File: src/rtl/seg_display_ctrl.sv
// rtl/seg_display_ctrl.sv - binary-to-BCD controller for the 8-digit seven-segment path
//
// Converts an unsigned binary value, accepted over a valid/ready handshake,
// into eight registered BCD digits using a double-dabble (shift-add-3)
// sequence of BIN_W cycles. It also produces a registered blank mask for the
// downstream BCD->segment decoder.
//
// Ports:
//   clock        in   1      clock, rising edge
//   reset_L      in   1      asynchronous active-low reset
//   in_value     in   BIN_W  unsigned binary value to display
//   in_valid     in   1      in_value is valid
//   in_ready     out  1      controller accepts a value this cycle
//   lz_blank_en  in   1      blank leading zeros (sampled on acceptance)
//   clear        in   1      blank the whole display (acted on in IDLE only)
//   busy         out  1      conversion in progress
//   done         out  1      one-cycle pulse when new digits/blank take effect
//   BCD7..BCD0   out  4 each registered BCD digits, BCD7 most significant
//   blank        out  8      registered blank mask, bit i blanks digit i

module seg_display_ctrl #(
    parameter int BIN_W = 26
) (
    input  logic             clock,
    input  logic             reset_L,
    input  logic [BIN_W-1:0] in_value,
    input  logic             in_valid,
    output logic             in_ready,
    input  logic             lz_blank_en,
    input  logic             clear,
    output logic             busy,
    output logic             done,
    output logic [3:0]       BCD7,
    output logic [3:0]       BCD6,
    output logic [3:0]       BCD5,
    output logic [3:0]       BCD4,
    output logic [3:0]       BCD3,
    output logic [3:0]       BCD2,
    output logic [3:0]       BCD1,
    output logic [3:0]       BCD0,
    output logic [7:0]       blank
);

    localparam int CNT_W = (BIN_W > 1) ? $clog2(BIN_W) : 1;

    typedef enum logic [1:0] {
        IDLE   = 2'd0,
        SHIFT  = 2'd1,
        UPDATE = 2'd2
    } state_t;

    state_t           state;
    state_t           state_nxt;

    logic [BIN_W-1:0] shreg;
    logic [31:0]      acc;
    logic [31:0]      acc_adj;
    logic [CNT_W-1:0] cnt;
    logic             lz_q;
    logic             xfer;
    logic             last_shift;
    logic [7:0]       lz_mask;
    logic             all_zero;

    assign xfer       = in_valid & in_ready;
    assign last_shift = (cnt == CNT_W'(BIN_W - 1));

    // State register
    always_ff @(posedge clock or negedge reset_L) begin
        if (!reset_L) begin
            state <= IDLE;
        end else begin
            state <= state_nxt;
        end
    end

    // Next-state logic
    always_comb begin
        state_nxt = state;
        case (state)
            IDLE:    if (xfer)       state_nxt = SHIFT;
            SHIFT:   if (last_shift) state_nxt = UPDATE;
            UPDATE:                  state_nxt = IDLE;
            default:                 state_nxt = IDLE;
        endcase
    end

    // Output logic. clear steals in_ready so it always wins over a pending value.
    always_comb begin
        in_ready = (state == IDLE) & ~clear;
        busy     = (state != IDLE);
    end

    // Double-dabble correction: any nibble >= 5 gets +3 before the shift, so
    // it carries correctly into the next decade once doubled.
    always_comb begin
        acc_adj = acc;
        for (int i = 0; i < 8; i++) begin
            if (acc[i*4 +: 4] >= 4'd5) begin
                acc_adj[i*4 +: 4] = acc[i*4 +: 4] + 4'd3;
            end
        end
    end

    // Leading-zero mask: walk down from the top digit while every digit seen
    // so far is zero. Digit 0 is never blanked so a value of 0 shows "0".
    always_comb begin
        lz_mask  = 8'h00;
        all_zero = 1'b1;
        for (int i = 7; i >= 1; i--) begin
            all_zero   = all_zero & (acc[i*4 +: 4] == 4'd0);
            lz_mask[i] = all_zero;
        end
    end

    // Datapath and registered outputs. Digits only change in UPDATE, so a
    // reset in the middle of SHIFT can never expose a partial result.
    always_ff @(posedge clock or negedge reset_L) begin
        if (!reset_L) begin
            shreg <= '0;
            acc   <= '0;
            cnt   <= '0;
            lz_q  <= 1'b0;
            done  <= 1'b0;
            BCD7  <= 4'd0;
            BCD6  <= 4'd0;
            BCD5  <= 4'd0;
            BCD4  <= 4'd0;
            BCD3  <= 4'd0;
            BCD2  <= 4'd0;
            BCD1  <= 4'd0;
            BCD0  <= 4'd0;
            blank <= 8'hFF;
        end else begin
            done <= 1'b0;
            case (state)
                IDLE: begin
                    if (xfer) begin
                        shreg <= in_value;
                        lz_q  <= lz_blank_en;
                        acc   <= '0;
                        cnt   <= '0;
                    end else if (clear) begin
                        blank <= 8'hFF;
                    end
                end
                SHIFT: begin
                    acc   <= {acc_adj[30:0], shreg[BIN_W-1]};
                    shreg <= shreg << 1;
                    cnt   <= cnt + CNT_W'(1);
                end
                UPDATE: begin
                    BCD7  <= acc[31:28];
                    BCD6  <= acc[27:24];
                    BCD5  <= acc[23:20];
                    BCD4  <= acc[19:16];
                    BCD3  <= acc[15:12];
                    BCD2  <= acc[11:8];
                    BCD1  <= acc[7:4];
                    BCD0  <= acc[3:0];
                    blank <= lz_q ? lz_mask : 8'h00;
                    done  <= 1'b1;
                end
                default: begin
                end
            endcase
        end
    end

endmodule
File: config.mk
export PLATFORM = ihp-sg13g2
export DESIGN_NAME = seg_display_ctrl
export DESIGN_NICKNAME = d
export VERILOG_FILES = /design/src/rtl/seg_display_ctrl.sv
export SDC_FILE = /design/constraint.sdc
export NUM_CORES = 1
export LEC_CHECK = 0
export BUFFER_PORTS_ARGS = -buffer_cell sg13g2_buf_2
export CORE_MARGIN = 30
export CORE_UTILIZATION = 41
export DETAILED_ROUTE_END_ITERATION = 10
export GPL_ROUTABILITY_DRIVEN = 0
export PLACE_DENSITY = 0.66
export SETUP_SLACK_MARGIN = 0.15
export SLEW_MARGIN = 25
export SYNTH_ARGS = -nofsm -noshare
export SYNTH_HDL_FRONTEND = slang
export SYNTH_SLANG_ARGS = --single-unit
File: constraint.sdc
create_clock -name clock -period 1.2 [get_ports clock]
set_input_delay 0.24 -clock clock [delete_from_list [all_inputs] [get_ports clock]]
set_output_delay 0.24 -clock clock [all_outputs]
set_load 0.005 [all_outputs]
==> results of run 1 <==
cell type report:
| class | instances | area (sq um) |
|---|---|---|
| fill | 1226 | 11000 |
| sequential | 107 | 5250 |
| multi-input combinational | 295 | 3470 |
| timing repair buffer | 155 | 1430 |
| clock buffer | 17 | 749 |
| inverter | 21 | 116 |
| clock inverter | 5 | 27.2 |
layer usage:
layer / track usage / vias to the layer above
Metal5: 0 / -
Metal1: - / 1939
Metal4: 0.00147 / 2
Metal2: 0.127 / 1644
Metal3: 0.0820 / 72
layout by cell type, fill, tap and decap left out, drive strengths merged:
cell / n
nand2b: 10
a22oi: 7
a21oi: 20
nor3: 14
xor2: 3
o21ai: 48
nor2: 26
inv: 26
buf: 172
xnor2: 7
mux2: 80
and2: 4
a21o: 5
dfrbpq: 107
or2: 9
nor4: 5
nor2b: 2
nand4: 3
nand3: 19
nand2: 33
flip-flops by register name, indices dropped and copies added, names as in the netlist, 4 cells and up:
signal / count
acc: 32
shreg: 26
blank: 8
cnt: 5
BCD0: 4
BCD1: 4
BCD2: 4
BCD3: 4
BCD4: 4
BCD5: 4
BCD6: 4
BCD7: 4
report_power, final:
| group | internal (uW) | switching (uW) | total (uW) |
|---|---|---|---|
| clock | 2010 | 985 | 2990 |
| combinational | 1720 | 1590 | 3310 |
| sequential | 6450 | 552 | 7000 |
| total | 10200 | 3120 | 13300 |
kinds of logic after synthesis:
| group | count (synthesis) | share of synthesized area |
|---|---|---|
| DFF | 107 | 0.569 |
| AOI/OAI and AO/OA | 80 | 0.0827 |
| xor gates and xnor gates | 10 | 0.0157 |
| buffers and inverters | 60 | 0.0577 |
| muxes | 80 | 0.157 |
| and+or+nand+nor | 125 | 0.118 |
stage by stage:
step / utilization / setup WS, ns
2_1_floorplan: - / 0.162
3_5_place_dp: 0.459 / 0.0846
3_3_place_gp: 0.459 / 0.0977
5_1_grt: 0.502 / 0.0927
6_report: 0.502 / 0.150
4_1_cts: 0.495 / 0.131
path summary, 6_finish.rpt:
path | from | cells after the start | slack (ns) | end
min in group asynchronous | reset_L | 1 | 0.19 | acc[20]
max reg2reg | state[0] | 6 | 0.16 | shreg[2]
min | in_value[0] | 3 | 0.12 | shreg[0]
min reg2reg | BCD7[3] | 2 | 0.28 | BCD7[3]
max | state[0] | 3 | 0.15 | in_ready
max in group asynchronous | reset_L | 3 | 0.56 | acc[7]
critical path: cells and delay by family, from the launching register on:
family        cells  cell delay (ns)
buf+inv           2             0.20
flops             1             0.21
simple gates      1             0.11
what timing repair did:
| action | in CTS | in global routing |
|---|---|---|
| setup endpoints to repair | 30 | 59 |
| pin swaps | 2 | 7 |
| setup buffers | 3 | 5 |
| hold endpoints to repair | 0 | 0 |
| resized for setup | 5 | 18 |
| hold buffers | 0 | 0 |
==> metrics.csv, run 1 <==
metric;value;unit
outcome;complete, but fails checks;
failing_checks;max-fanout violations;
cp_slowest_cell;sg13g2_dfrbpq_2;
globalRoute.totalOverflow;0;
clock_skew;0.00404;ns
tap-cell-count;0;
vdd_drop_max;0.0132;V
synth_top_cells_by_area;sg13g2_dfrbpq_1 57%, sg13g2_mux2_1 16%, sg13g2_o21ai_1 4.7%;
wl_metal4;425;microns
holdWs;0.118;ns
tritoncts;built;
num_vias;3657;
mean_area_per_synthesized_cell;20.0;sq um
worst_slew_slack_as_a_fraction_of_its_limit;0.906;
placed_cells_incl_taps;570;
syn2layout_area_growth;19.8;%
synth_top_area_share;0.569;
report.power.total;13300;uW
critPathLaunchType;flop;
synth.lib_cells_used.distinct;27;
fanout_violations;1;
final_period_minus_worst_setup_slack;1.05;ns
timing_worst_setup_path_type;reg -> out;
worst_ep_required_time;0.96;ns
finalHoldViolations;0;
global_route_wire_length_before_repair;26400;microns
synth_fp_nets;493;
timing.critical_path.fanout_max;6;
yosys.area.top_type;sg13g2_dfrbpq_1;
drc;0;
netlist_top_cells_count;107 x sg13g2_dfrbpq_1, 80 x sg13g2_mux2_1, 48 x sg13g2_o21ai_1;
grt_antenna_before_repair;0;
yosys.cell_count.top_type;sg13g2_dfrbpq_1;
routed_length_on_metal3;7580;microns
rsz_0062_raised_after_global_routing;true;
min_path_type;in -> reg;
dr_pass1_iterations;4;
clock_tree.root_cell;sg13g2_buf_8;
sequential_to_total_area_share_from_yosys_stat;0.569;
drt-initial-drc-count;164;
post_dp_cell_area;0.0101;sq mm
final_layout_size_suffix_gt1_frac;0.215;
final-setup-viol-count;0;
route.final.wire_length;17200;microns
insertedDiodeCount;0;
detail_route.wirelength.metal2;9180;microns
fp.dieW;210;microns
global_route.usage.total;0.0515;
number_of_global_route_vias_before_repair;3758;
synth_area;0.00922;sq mm
die-height;210;microns
grt_start_max_net_pins;17;
synth.ff_latch_count;107;
number_of_buffers_created_by_cts;17;
post_detailed_route_count_of_antenna_violating_nets;0;
synthCells;462;
max_cap_violations;0;
num-nets-final;628;
max_freq;953;MHz
final_total_negative_setup_slack;0;ns
tritoncts_num_sinks;107;
boundaryPins;74;
max_stage_delay;0.21;ns
num_rows;39;
start_util;0.419;
finish.instance_area;0.0110;sq mm
vias_per_cell;6.10;
final_period_util;0.875;
worstSkewPairLatency;0.29;ns
floorplan.die_area;0.0441;sq mm
worstPathCellList;nor3_2, buf_2, buf_8;
ys.warnings.count;1;
synth-main-ff-cell;sg13g2_dfrbpq_1;
io_buffers;73;
routed_wire_length_per_instance;28.7;microns
fp.coreArea;0.0220;sq mm
h-tree-depth;4;
stdcell_count;600;
dpl.hpwl;13400;microns
drv_slew;0;
clock_path_buffers;2;
worst-slew-pin-transition;0.235;ns
top_layer_used;Metal5;
critical_path_capture_point_type;output port;
total_leakage_power;0.762;uW
power.density_cell_area;1200;mW/mm^2
clkTransAtPathRegs;0.03;ns
worstPathArrival;0.81;ns
Note: power is estimated with default switching activity, not from simulation.
==> run 2: changes to the inputs <==
==> constraint.sdc (replaced) <==
create_clock -name clock -period 1.2 [get_ports clock]
set_input_delay 0.18 -clock clock [delete_from_list [all_inputs] [get_ports clock]]
set_output_delay 0.18 -clock clock [all_outputs]
set_load 0.005 [all_outputs]
==> run 2 against run 1 <==
  * The run still ends with max-fanout violations unresolved
  * Count of clock-buffer cells in the layout stayed put
  * Core utilization hardly changed
  * Die area is the same
  * Sequential cell count unchanged
  * Critical path depth is 2 higher
  * Sequential power barely moved
  * Total power is 0.10% lower
  * Clock skew grew 0.0063 ns
  * Critical endpoint is now cnt[4]
  * Largest cell class unchanged
==> metrics.csv, run 2 (synthesis results as in run 1) <==
metric;value;unit
registers.top_by_ff_count;acc;
tritoncts;built;
global_route_wire_length_before_repair;26500;microns
tritoncts_num_sinks;107;
max_freq;914;MHz
worstSkewPairLatency;0.30;ns
crit_family;simple AND/OR/NAND/NOR gates;
dr_pass1_iterations;4;
die-height;210;microns
stdcell_count;602;
failing_checks;max-fanout violations;
grt_start_max_net_pins;17;
number_of_global_route_vias_before_repair;3830;
global_route.usage.total;0.0518;
number_of_buffers_created_by_cts;17;
clkTransAtPathRegs;0.03;ns
drt-initial-drc-count;201;
vdd_drop_max;0.0304;V
power.density_cell_area;1200;mW/mm^2
mostFrequentLayoutCells;103 x sg13g2_dfrbpq_1, 94 x sg13g2_buf_2, 80 x sg13g2_mux2_1, 52 x sg13g2_buf_1, 48 x sg13g2_o21ai_1;
final-setup-viol-count;0;
io_buffers;73;
num_rows;39;
final_period_util;0.911;
placed_cells_incl_taps;566;
insertedDiodeCount;0;
rsz_0062_raised_after_global_routing;true;
h-tree-depth;4;
tap-cell-count;0;
routed_wire_length_per_instance;28.5;microns
fp.coreArea;0.0220;sq mm
cts_hold_repair.buffers;0;
worst_ep_required_time;1.38;ns
max_stage_delay;0.21;ns
critical_path_capture_point_type;flop;
drv_slew;0;
num_vias;3692;
vias_per_cell;6.13;
fanout_violations;1;
floorplan.die_area;0.0441;sq mm
fp.dieW;210;microns
worst_slew_slack_as_a_fraction_of_its_limit;0.920;
final_layout_size_suffix_gt1_frac;0.224;
final_total_negative_setup_slack;0;ns
route.final.wire_length;17200;microns
finalHoldViolations;0;
dpl.hpwl;13100;microns
max_cap_violations;0;
critPathLaunchType;flop;
worst-slew-pin-transition;0.200;ns
top_regs;acc x32, shreg x26, blank x8;
worstPathArrival;1.27;ns
clock_tree.root_cell;sg13g2_buf_8;
drc;0;
timing_worst_setup_path_type;reg -> reg;
final_period_minus_worst_setup_slack;1.09;ns
final_critical_path_setup_slack;0.106;ns
start_util;0.419;
num-nets-final;630;
syn2layout_area_growth;19.9;%
largest_register_ffs;32;
worstPathCellList;buf_1, nor2b_1, nand4_1, nor2_1, mux2_1;
layout.filler_cells;1196;
grt_antenna_before_repair;0;
place_worst_setup_slack;0.0276;ns
clock_skew;0.0103;ns
min_path_type;in -> reg;
cp_slowest_cell;sg13g2_dfrbpq_2;
clock_path_buffers;2;
boundaryPins;74;
outcome;complete, but fails checks;
crit_buf_inv;1;
globalRoute.totalOverflow;0;
final_common_cell;sg13g2_dfrbpq_1;
post_detailed_route_count_of_antenna_violating_nets;0;
total_leakage_power;0.768;uW
timing.critical_path.fanout_max;5;
run 2: changes by cell type in the layout (fill, tap and decap cells not counted), sizes merged:
cell  delta
buf      +2
run 2: layout make-up:
type / count / area, sq um / share of cell area
Multi-Input combinational cell: 295 / 3450 / 0.313
Clock buffer: 17 / 749 / 0.0678
Clock inverter: 5 / 27.2 / 0.00246
Sequential cell: 107 / 5250 / 0.475
Timing Repair Buffer: 157 / 1450 / 0.132
Inverter: 21 / 116 / 0.0105
run 2: worst min-delay path: cells and delay by family:
family	cells	cell delay, ns
buffers and inverters	2	0.09
AO/OA/AOI/OAI	1	0.05
run 2: timing repair:
item / in CTS / in global routing
pin swaps: 4 / 7
setup buffers: 5 / 9
resized for setup: 7 / 18
endpoints found under the setup margin: 43 / 84
run 2: per-stage QoR:
step,utilization,area [sq um],hold slack [ns],total power (uW)
floorplan,-,9220,0.263,9170
global placement,0.458,10100,0.277,10100
detailed placement,0.458,10100,0.281,10200
CTS,0.496,10900,0.0484,13300
global route,0.502,11000,0.0503,14000
finish,0.502,11000,0.0619,13300
run 2: layer usage:
| metal | share of wire | global-route usage | routed length [microns] | vias to the layer above |
|---|---|---|---|---|
| Metal5 | 0.000058 | 0 | 1 | - |
| Metal4 | 0.028 | 0 | 472 | 2 |
| Metal3 | 0.46 | 0.0868 | 7900 | 102 |
| Metal2 | 0.51 | 0.124 | 8780 | 1641 |
| Metal1 | - | - | - | 1947 |
run 2: path summary, 6_finish.rpt:
| kind | startpoint | endpoint | slack, ns | depth (start not counted) |
|---|---|---|---|---|
| setup / recovery | state[0] | cnt[4] | 0.11 | 5 |
| hold / removal | in_value[0] | shreg[0] | 0.06 | 3 |
| setup reg to reg | state[0] | cnt[4] | 0.11 | 5 |
| hold reg to reg | BCD7[3] | BCD7[3] | 0.28 | 2 |
| max in group asynchronous | reset_L | BCD0[3] | 0.64 | 3 |
| min in group asynchronous | reset_L | shreg[2] | 0.15 | 1 |
run 2: power by group:
group | internal (uW) | total, uW | switching, uW
clock network | 2010 | 3020 | 1020
registers | 6450 | 7010 | 558
logic | 1700 | 3250 | 1560
